`config.mk`:
```
export PLATFORM = asap7
export DESIGN_NAME = cpu_mem_arbiter
export DESIGN_NICKNAME = d
export VERILOG_FILES = /design/src/rtl/mem_arb_pkg.sv /design/src/rtl/cpu_mem_arbiter.sv
export SDC_FILE = /design/constraint.sdc
export NUM_CORES = 1
export LEC_CHECK = 0
export BUFFER_PORTS_ARGS = -buffer_cell BUFx2_ASAP7_75t_R
export CORE_MARGIN = 1
export CORE_UTILIZATION = 47
export CORNER = WC
export DETAILED_ROUTE_END_ITERATION = 10
export MAX_ROUTING_LAYER = M5
export PLACE_DENSITY_LB_ADDON = 0.1
export SLEW_MARGIN = 40
export SYNTH_ARGS = -nofsm -noshare
export SYNTH_HDL_FRONTEND = slang
export SYNTH_SLANG_ARGS = --single-unit
```
`constraint.sdc`:
```
# times in ps, capacitances in fF
create_clock -name clk -period 490 [get_ports clk]
set_clock_uncertainty 15 [all_clocks]
set_input_delay 98 -clock clk [delete_from_list [all_inputs] [get_ports clk]]
set_output_delay 98 -clock clk [all_outputs]
set_load 2 [all_outputs]
```
`src/rtl/mem_arb_pkg.sv`:
```
// Purpose: shared types for the CPU memory arbiter (FSM states, bus transfer sizes).
// Latency: n/a (types and constants only).
// Backpressure: n/a.
package mem_arb_pkg;

  typedef enum logic [2:0] {
    IDLE   = 3'd0,
    D_ADDR = 3'd1,
    D_DATA = 3'd2,
    I_ADDR = 3'd3,
    I_DATA = 3'd4
  } arb_state_t;

  localparam logic [1:0] SZ_BYTE = 2'd0;
  localparam logic [1:0] SZ_HALF = 2'd1;
  localparam logic [1:0] SZ_WORD = 2'd2;

endpackage

```
`src/rtl/cpu_mem_arbiter.sv`:
```
// Purpose: serialises the MEM-stage data port and the fetch port onto one SRAM-like bus, data first.
// Latency: one idle cycle to arbitrate, then bus latency; stall drops the cycle after the last data_ok.
// Backpressure: the request is held until bus_addr_ok; mem_stall freezes the pipeline until all requested accesses finish.
module cpu_mem_arbiter
  import mem_arb_pkg::*;
(
  input  logic        clk,
  input  logic        rst,
  input  logic        inst_en,
  input  logic [31:0] inst_addr,
  output logic [31:0] inst_rdata,
  input  logic        data_en,
  input  logic [3:0]  data_wen,
  input  logic [1:0]  data_size,
  input  logic [31:0] data_addr,
  input  logic [31:0] data_wdata,
  output logic [31:0] data_rdata,
  output logic        mem_stall,
  output logic        bus_req,
  output logic        bus_wr,
  output logic [1:0]  bus_size,
  output logic [3:0]  bus_wstrb,
  output logic [31:0] bus_addr,
  output logic [31:0] bus_wdata,
  input  logic        bus_addr_ok,
  input  logic        bus_data_ok,
  input  logic [31:0] bus_rdata
);

  arb_state_t state;
  arb_state_t state_nxt;
  logic       d_done;
  logic       i_done;
  logic       need_d;
  logic       need_i;
  logic       d_resp;
  logic       i_resp;

  // A port still needs service if it is enabled and has not completed during this stalled cycle.
  assign need_d    = data_en & ~d_done;
  assign need_i    = inst_en & ~i_done;
  assign mem_stall = need_d | need_i;

  // Response strobes are only meaningful while waiting in the matching DATA state.
  assign d_resp = (state == D_DATA) & bus_data_ok;
  assign i_resp = (state == I_DATA) & bus_data_ok;

  // State register.
  always_ff @(posedge clk) begin
    if (rst) begin
      state <= IDLE;
    end else begin
      state <= state_nxt;
    end
  end

  // Next-state: data is served before fetch because it belongs to the older instruction.
  always_comb begin
    state_nxt = state;
    case (state)
      IDLE: begin
        if (need_d) begin
          state_nxt = D_ADDR;
        end else if (need_i) begin
          state_nxt = I_ADDR;
        end
      end
      D_ADDR: begin
        if (bus_addr_ok) begin
          state_nxt = D_DATA;
        end
      end
      D_DATA: begin
        if (bus_data_ok) begin
          state_nxt = need_i ? I_ADDR : IDLE;
        end
      end
      I_ADDR: begin
        if (bus_addr_ok) begin
          state_nxt = I_DATA;
        end
      end
      I_DATA: begin
        if (bus_data_ok) begin
          state_nxt = need_d ? D_ADDR : IDLE;
        end
      end
      default: state_nxt = IDLE;
    endcase
  end

  // Bus outputs come straight from the registered state; fields are zero when no request is driven.
  always_comb begin
    bus_req   = 1'b0;
    bus_wr    = 1'b0;
    bus_size  = SZ_BYTE;
    bus_wstrb = 4'b0000;
    bus_addr  = 32'h0;
    bus_wdata = 32'h0;
    case (state)
      D_ADDR: begin
        bus_req   = 1'b1;
        bus_wr    = |data_wen;
        bus_size  = data_size;
        bus_wstrb = data_wen;
        bus_addr  = data_addr;
        bus_wdata = data_wdata;
      end
      I_ADDR: begin
        bus_req   = 1'b1;
        bus_size  = SZ_WORD;
        bus_addr  = inst_addr;
      end
      default: begin
        bus_req   = 1'b0;
      end
    endcase
  end

  // Done flags: set on each completion, cleared on the edge where the pipeline advances.
  always_ff @(posedge clk) begin
    if (rst) begin
      d_done <= 1'b0;
      i_done <= 1'b0;
    end else if (!mem_stall) begin
      d_done <= 1'b0;
      i_done <= 1'b0;
    end else begin
      if (d_resp) begin
        d_done <= 1'b1;
      end
      if (i_resp) begin
        i_done <= 1'b1;
      end
    end
  end

  // Returned words are latched; stores leave the load register untouched.
  always_ff @(posedge clk) begin
    if (rst) begin
      data_rdata <= 32'h0;
      inst_rdata <= 32'h0;
    end else begin
      if (d_resp && (data_wen == 4'b0000)) begin
        data_rdata <= bus_rdata;
      end
      if (i_resp) begin
        inst_rdata <= bus_rdata;
      end
    end
  end

endmodule

```
==> results of run 1 <==
synth_stat cells (all sizes together), types with 2 or more instances:
| master | n | area (sq um) |
|---|---|---|
| BUF | 105 | 11.5 |
| INV | 71 | 3.15 |
| DFFHQN | 69 | 20.1 |
| OA211 | 66 | 7.70 |
| AND2 | 65 | 5.69 |
| NAND2 | 65 | 5.69 |
| AND3 | 41 | 3.59 |
| AO21 | 35 | 3.06 |
| AOI21 | 4 | 0.467 |
| NOR2 | 3 | 0.262 |
| OR3 | 3 | 0.262 |
| OR4 | 3 | 0.306 |
| AND4 | 2 | 0.204 |
| OA21 | 2 | 0.204 |
| OR2 | 2 | 0.175 |
worst max-delay path: stages, from the launching register on:
cell and delay [ps]:
DFFHQNx3 122, BUFx6f 46, BUFx12f 29, AND2x2 29, AO21x1 32, AND2x2 29
BUFx2 34
cells by family (layout without fill, tap and decap cells):
kind of cell	count (synthesis)	in the layout	synth area share
buffers and inverters	176	386	0.234
flip-flops	69	69	0.321
AND/OR/NAND/NOR	184	184	0.258
AO/OA/AOI/OAI	110	110	0.188
power breakdown:
group | switching (uW) | total (uW) | internal (uW)
sequential | 3.63 | 143 | 139
clock | 45.0 | 95.4 | 50.4
combinational | 107 | 243 | 135
worst max-delay path by stage:
stage	endpoint	slack [ps]	cells past startpoint	startpoint
global route	bus_addr[1]	-52	6	state[1]
global placement	bus_wdata[20]	46	3	state[1]
CTS	bus_addr[20]	-36	6	state[1]
detailed placement	bus_wdata[20]	38	3	state[1]
floorplan	data_rdata[10]	59	8	state[0]
finish	bus_addr[20]	-36	6	state[1]
flip-flops by register name (all words and copies together), names as in the netlist:
name	cells
data_rdata	32
d_done	1
state	3
i_done	1
inst_rdata	32
per-stage QoR:
step                      cells  hold WS [ps]  worst slack [ps]  utilization
after floorplan             539          72.4              59.3            -
after global placement      808          77.5              46.1        0.577
after detailed placement    808          79.4              38.3        0.577
after CTS                   831          12.2             -36.0        0.612
after global routing        833          9.43             -51.8        0.617
final                       833          14.7             -35.5        0.617
final cells by class:
class | instances | area share
repair buffers | 299 | 0.305
clock buffers | 15 | 0.0218
clock inverters | 1 | 0.00127
inverters | 71 | 0.0399
multi-input cells | 294 | 0.351
flip-flops and latches | 69 | 0.251
well taps | 84 | 0.0305
what timing repair did:
item                       in CTS  in global routing
setup buffers                   6                  0
cloned                          1                  2
setup endpoints to repair      72                102
resized for setup              59                 10
pin swaps                       0                  3
per-layer routing:
metal  GRT usage  wire length [microns]
M2         0.198                    535
M3         0.182                    659
M4        0.0804                    246
M5        0.0607                    162
M6             -                      0
M7             -                      0
==> results.md, run 1 <==
- Post-layout worst setup margin: -35.5 ps
- Mean cell area of the mapped netlist: 0.116 sq um
- Transition time at the pin with the least slew margin: 141 ps
- Post-synthesis to final-layout area growth: 28.2%
- Relative max-transition margin: 0.558
- Count of maximum capacitance violations: 0
- Initial cell density of the core: 0.481
- Post-detailed-route wirelength per cell: 1.93 microns
- Synth Register Bits: 69
- Post-Synthesis Cell Area: approximately 63 sq um
- Design Area, Final: 80.4 sq um
- Largest net degree at the start of global routing: 45
- RSZ-0062 raised after global routing: true
- Static Leakage: around 1.3 uW
- Maximum fanout along the worst path: 6
- Total global routing overflow: 0
- Htree depth: 3
- Result of the run: finished, violations left
- Final total power: 481 uW
- Cell chosen for the clock root: BUFx4
- Number of pins with negative max-slew slack in the final report: 0
- Synth warn: 1
- Min-Delay Startpoint: rst
- Core region area: 130 sq um
- Origin of the critical flop-to-flop path: state[1]
- Worst r2r path cells: 7
- Total routing usage reported by global routing: 0.136
- Drc violations: 0
- Final critical-path required period: 526 ps
- Antenna diode instance count: 0
- Total of fill cells in the finished design: 718
- Vias per cell: 6.26
- Half-perimeter wire length after detailed placement: 1270 microns
- Std cell rows: 42
- Async set-or-reset flop fraction in the synthesized netlist: 0
- Count of distinct cell types in the synthesized netlist: 24
- Instance count of the mapped netlist: approximately 540
- CP required: 377 ps
- Part of the cycle the worst path needs: 1.07
- Endpoint of the lowest-slack register-to-register path: data_rdata[10]
- CTS max path bufs: 2
- Commonest cells after routing, fill and taps aside: 262 x BUFx2, 68 x DFFHQNx1, 67 x INVx1, 66 x OA211x2, 65 x NAND2x1
- TritonRoute pass-1 iters: 4
- WP data arrival: 413 ps
- Vias in the first global route: 5,172
- Primary flip-flop cell chosen by synthesis mapping: DFFHQNx1
- Clock tree from TritonCTS: built
- Total negative slack: -1936 ps
- Achievable Freq: 1900 MHz
- Die height: 13.6 microns
- Fraction of layout cells with a size suffix above 1: 0.607
- Minimum setup slack among reg-to-reg paths: -6 ps
- Wire length of the first global-routing pass: 2440 microns
- Area enclosed by the die boundary: 184 sq um
- Violations in the final reports: negative setup slack
- Post-detailed-route count of antenna-violating nets: 0
- Min-delay worst type: in2reg
- Die Wd: ~14 microns
- Routability congestion estimate: 0.738
- Number of clock sinks seen by CTS: 69
- Leading cell type in the layout, fill and taps excluded: BUFx2
- Startpoint-to-endpoint class of the critical path: reg2out
- Area of the multi-input gates: 28.2 sq um
- Final net count: 884
- Source-to-sink clock delay at the later pin of the worst-skew pair: 89 ps
- IR drop worst, VDD: a little over 2 mV
- Critical path capture point type: output pin
- Final-report setup violation count: 85
- Worst Hold Path EP: state[2]
- TritonCTS Buffers: 9
- Hold violation total from the final report: 0
- Post-Syn Nets: 679
- DR vias: ~5.2k
- Critical path launch point type: flop
- Total power divided by cell area: about 6000 nW/um^2
- Total routed wirelength: approximately 1600 microns
- Clock transition at the registers of the reported paths: 32 ps
- Seq/Total Area, Yosys: 0.321
- Starting DRC count in detailed routing: 109
- Count of input and output buffers: 276
- Worst Hold Depth: 2
- Area after DPL: 75.3 sq um
- Number of buffers inserted for hold repair after clock tree synthesis: 0
- Number of top-level pins: 277
- Reg area: 20.1 sq um
(Power assumes the default switching activity.)
==> run 2, diff against run 1 <==
CORE_UTILIZATION = 50   (was 47)
TNS_END_PERCENT = 30   (was not set)
clock period = 610 ps   (was 490 ps; I/O delays follow)
==> run 2 against run 1 <==
Net effect:
- the run now ends clean
- clock-buffer cell count fell by 3
- hold slack improved by 24 ps
- register-to-register slack improved by 130 ps
- cell count fell by 1.1%
- first-iteration DRC count rose by 18%
- critical path type unchanged
- largest power group unchanged
==> results.md, run 2 (synthesis gave the netlist of run 1 again) <==
- Result of the run: finished clean
- TritonCTS Buffers: 9
- Die height: 13.2 microns
- Clock tree from TritonCTS: built
- DR vias: ~5.2k
- Number of clock sinks seen by CTS: 69
- Achievable Freq: 1700 MHz
- Wire length of the first global-routing pass: ~2400 microns
- Final total power: between 300 and 400 uW
- Relative max-transition margin: 0.482
- Total routing usage reported by global routing: 0.139
- Initial cell density of the core: 0.510
- Total global routing overflow: 0
- Final Hold Slack: 38.9 ps
- Area after DPL: between 70 and 80 sq um
- CTS max path bufs: 2
- Fraction of layout cells with a size suffix above 1: 0.604
- Post-detailed-route count of antenna-violating nets: 0
- Maximum fanout along the worst path: 57
- Std cell rows: 41
- Count of input and output buffers: 276
- Total of fill cells in the finished design: 726
- Hold violation total from the final report: 0
- M2 WL: around 550 microns
- CP required: approximately 470 ps
- Htree depth: 3
- Largest net degree at the start of global routing: 58
- WP data arrival: around 450 ps
- Final-report setup violation count: 0
- Half-perimeter wire length after detailed placement: 1250 microns
- Drc violations: 0
- Number of pins with negative max-slew slack in the final report: 0
- Final critical-path required period: 587 ps
- Design Area, Final: just under 80 sq um
- RSZ-0062 raised after global routing: false
- Critical path launch point type: flop
- Number of top-level pins: 277
- Transition time at the pin with the least slew margin: 166 ps
- Commonest cells after routing, fill and taps aside: 281 x BUFx2, 68 x DFFHQNx1, 67 x INVx1, 66 x OA211x2
- Total power divided by cell area: 4640 nW/um^2
- M3 layer wire length in the routed design: approximately 620 microns
- Area enclosed by the die boundary: ~170 sq um
- Clock transition at the registers of the reported paths: approximately 34 ps
- Leading cell type in the layout, fill and taps excluded: BUFx2
- Startpoint-to-endpoint class of the critical path: reg2out
- Largest regs: data_rdata (32), inst_rdata (32), state (3)
- Die Wd: approximately 13 microns
- Critical path capture point type: output pin
- Count of maximum capacitance violations: 0
- Post-synthesis to final-layout area growth: 23.4%
- Final net count: ~880
- Vias in the first global route: 4,933
- Antenna diode instance count: 0
- Cell chosen for the clock root: BUFx4
- Core region area: 123 sq um
- Placed Cells incl. Taps: 804
- Source-to-sink clock delay at the later pin of the worst-skew pair: between 80 and 90 ps
- Routability congestion estimate: 0.686
- IR drop worst, VDD: ~2.4 mV
- M4 Routed Length: 242 microns
- Min-delay worst type: in2reg
- Vias per cell: 6.26
- Total routed wirelength: 1560 microns
- Number of standard cells in the final layout excluding fillers: 824
- Post-detailed-route wirelength per cell: 1.90 microns
- Starting DRC count in detailed routing: 129
- Part of the cycle the worst path needs: 0.962
- TritonRoute pass-1 iters: 4
- Static Leakage: roughly 1.2 uW
- Core Util, Final: 0.629
## run 2: changes by cell type in the layout (fill, tap and decap cells not counted), moves of 2 or more
cell and change:
BUFx10 -2, AND2x2 +4, AND2x4 -4, BUFx12f -2, BUFx5 -3, BUFx6f -23, BUFx4f -2, INVx3 +3
BUFx3 +3, BUFx2 +19
## run 2: layer usage
metal	global-route usage	share of wire
M2	0.217	0.35
M4	0.0832	0.15
M7	-	0
M5	0.0588	0.095
M3	0.177	0.40
M6	-	0
## run 2: path summary, 6_finish.rpt
path / to / startpoint / cells after the start / slack [ps]
worst max-delay path: bus_addr[15] / state[1] / 5 / 23
worst min-delay path: state[2] / rst / 2 / 39
worst min register to register: i_done / i_done / 1 / 79
worst max register to register: data_rdata[31] / state[2] / 6 / 123
## run 2: metrics by stage
step                setup slack, ps  TNS [ps]
global placement               93.9         0
CTS                          -0.807     -1.14
floorplan                       174         0
detailed placement             88.3         0
finish                         22.9         0
global route                  0.554         0
## run 2: area by class of cell
class / count / area (sq um) / area share
clock inverters: 4 / 0.335 / 0.00433
repair buffers: 292 / 21.9 / 0.282
well taps: 82 / 2.39 / 0.0309
multi-input cells: 294 / 28.0 / 0.361
flip-flops and latches: 69 / 20.1 / 0.260
clock buffers: 12 / 1.55 / 0.0200
inverters: 71 / 3.18 / 0.0410
## run 2: what timing repair did
item                                   CTS  global route
setup endpoints to repair               51            64
setup buffers                            0             2
hold buffers                             0             0
resized for setup                        3             2
endpoints found under the hold margin    0             0
## run 2: report_power, final
group	switching (uW)	total, uW	leakage [uW]	internal (uW)
Sequential	3.99	116	0.175	111
Clock	38.4	78.2	0.0329	39.8
Combinational	78.3	165	0.979	85.9
Total	121	359	1.19	237
## run 2: critical path, cell delays in order, from the launching register on
cell and delay (ps):
DFFHQNx3 135, BUFx6f 67, AND2x2 52, AO21x1 33, AND2x2 29, BUFx2 34
==> run 3, diff against run 2 <==
GPL_TIMING_DRIVEN = 0   (was not set)
RECOVER_POWER = 50   (was not set)
==> run 3 against run 2 <==
Net effect:
- die area is the same
- sequential power is essentially flat
- non-clock buffer count grew 89
- utilization grew 7.2 points
- cell count grew 11%
- sequential cell count is the same
- design area grew 11%
==> results.md, run 3 (synthesis gave the netlist of run 1 again) <==
- CTS max path bufs: 2
- Maximum fanout along the worst path: 10
- Critical path capture point type: output pin
- DR vias: 5,582
- Minimum setup slack among reg-to-reg paths: 80 ps
- Core region area: 123 sq um
- Core Util, Final: 0.700
- Post-synthesis to final-layout area growth: 37.5%
- Worst Hold Path EP: state[2]
- Relative max-transition margin: 0.645
- Number of top-level pins: approximately 280
- Hold violation total from the final report: 0
- WP data arrival: 447 ps
- Min-Delay Startpoint: rst
- Area enclosed by the die boundary: 174 sq um
- Total negative slack: 0 ps
- Worst r2r path cells: 8
- Achievable Freq: 1710 MHz
- Static Leakage: about 1.5 uW
- Origin of the critical flop-to-flop path: state[0]
- Post-detailed-route wirelength per cell: between 1.5 and 2 microns
- Htree depth: 3
- Number of buffers inserted for hold repair after clock tree synthesis: 0
- Largest net degree at the start of global routing: 12
- Series of cell instances along the critical path: BUFx3 -> BUFx2 -> BUFx2 -> AND2x2 -> AO21x1 -> AND2x2 -> BUFx2
- Leading cell type in the layout, fill and taps excluded: BUFx2
- Commonest cells after routing, fill and taps aside: 329 x BUFx2, 69 x INVx1, 69 x DFFHQNx1, 66 x OA211x2
- Largest regs: data_rdata (32), inst_rdata (32), state (3)
- Result of the run: finished clean
- Source-to-sink clock delay at the later pin of the worst-skew pair: 90 ps
- # Post-CTS Setup Buffers: 0
- IR drop worst, VDD: 2.73 mV
- Number of clock sinks seen by CTS: 69
- Starting DRC count in detailed routing: 92
- Die Wd: 13.2 microns
- Vias in the first global route: 5,561
- Startpoint-to-endpoint class of the critical path: reg2out
- Std cell rows: 41
- Internal power of the cells: 235 uW
- Clock transition at the registers of the reported paths: 32 ps
- Sequential share of power: 0.320
- Part of the cycle the worst path needs: 0.957
- Final critical-path required period: 584 ps
- Antenna diode instance count: 0
- Total routing usage reported by global routing: 0.153
- RSZ-0062 raised after global routing: false
- Cell mode on critical path: BUFx2
- Switching Fraction: 0.338
- Number of standard cells in the final layout excluding fillers: 912
- Die height: 13.2 microns
- Placed Cells incl. Taps: roughly 900
- Final Hold Slack: between 30 and 40 ps
- Total routed wirelength: ~1700 microns
- Post-detailed-route count of antenna-violating nets: 0
- Share of total power in the clock network: 0.191
- Vias per cell: 6.12
- Number of pins with negative max-slew slack in the final report: 0
- Part of the power in combinational logic: 0.489
- Transition time at the pin with the least slew margin: 114 ps
- Worst Hold Depth: 2
- Initial cell density of the core: 0.510
- Wire length of the first global-routing pass: 2680 microns
- Count of maximum capacitance violations: 0
- Delay of the slowest critical-path stage: 77 ps
- Total power divided by cell area: 4140 nW/um^2
- Cell at the slowest stage of the critical path: DFFHQNx1
- Routability congestion estimate: roughly 0.63
- Clock tree from TritonCTS: built
- CTS-repair resized insts: 0
- Drc violations: 0
- Half-perimeter wire length after detailed placement: 1400 microns
- Switching pwr: 121 uW
- TritonRoute pass-1 iters: 4
- Cell chosen for the clock root: BUFx4
- Endpoint of the lowest-slack register-to-register path: data_rdata[29]
- CP required: 473 ps
- Fraction of layout cells with a size suffix above 1: 0.642
- Final-report setup violation count: 0
- Min-delay worst type: in2reg
- Final net count: around 970
- Count of input and output buffers: approximately 280
- Total global routing overflow: 0
- TritonCTS Buffers: 9
- Critical path launch point type: flop
## run 3: changes by cell type in the layout (fill, tap and decap cells not counted), sizes merged
cell / change
INV: -1
BUF: +89
## run 3: stage by stage
step                      area, sq um  setup WS [ps]  total power, uW
final                            86.3           26.3              357
after global routing             86.3           5.94              371
after CTS                        86.8           17.7              359
after detailed placement         85.3            122              293
after global placement           85.3            126              291
after floorplan                  62.8            174              239
## run 3: layout make-up
cell class | instances | area (sq um)
fill | 692 | 36.9
multi-input combinational | 294 | 28.0
sequential | 69 | 20.1
timing repair buffer | 276 | 20.1
buffer | 105 | 10.9
inverter | 71 | 3.15
tap | 82 | 2.39
clock buffer | 12 | 1.36
clock inverter | 3 | 0.219
## run 3: worst max-delay path, delay by kind of cell (launching register included)
kind,cells,cell delay (ps)
flip-flops,1,77
buffers and inverters,4,178
AND/OR/NAND/NOR,2,68
AO/OA/AOI/OAI,1,32
## run 3: how the worst max path moves through the flow
stage / start / endpoint / slack (ps) / cells after the start
CTS: state[1] / bus_wstrb[2] / 18 / 6
detailed placement: state[1] / bus_wdata[14] / 122 / 6
global placement: state[1] / bus_wdata[29] / 126 / 6
finish: state[1] / bus_addr[26] / 26 / 7
floorplan: state[1] / bus_size[0] / 174 / 5
global route: state[1] / bus_addr[26] / 6 / 7
## run 3: power by group through the flow
stage               clock network (uW)  registers, uW  logic (uW)
floorplan                            0            118         121
global placement                     0            118         173
detailed placement                   0            118         175
CTS                               69.6            114         175
global route                      72.7            114         184
finish                            68.1            114         175
## run 3: routing by layer
| metal | track usage | up-vias | routed length, microns |
|---|---|---|---|
| M7 | - | - | 0 |
| M6 | - | 0 | 0 |
| M5 | 0.0602 | 0 | 151 |
| M4 | 0.0793 | 186 | 242 |
| M3 | 0.207 | 440 | 688 |
| M2 | 0.240 | 2706 | 595 |
| M1 | - | 2250 | - |
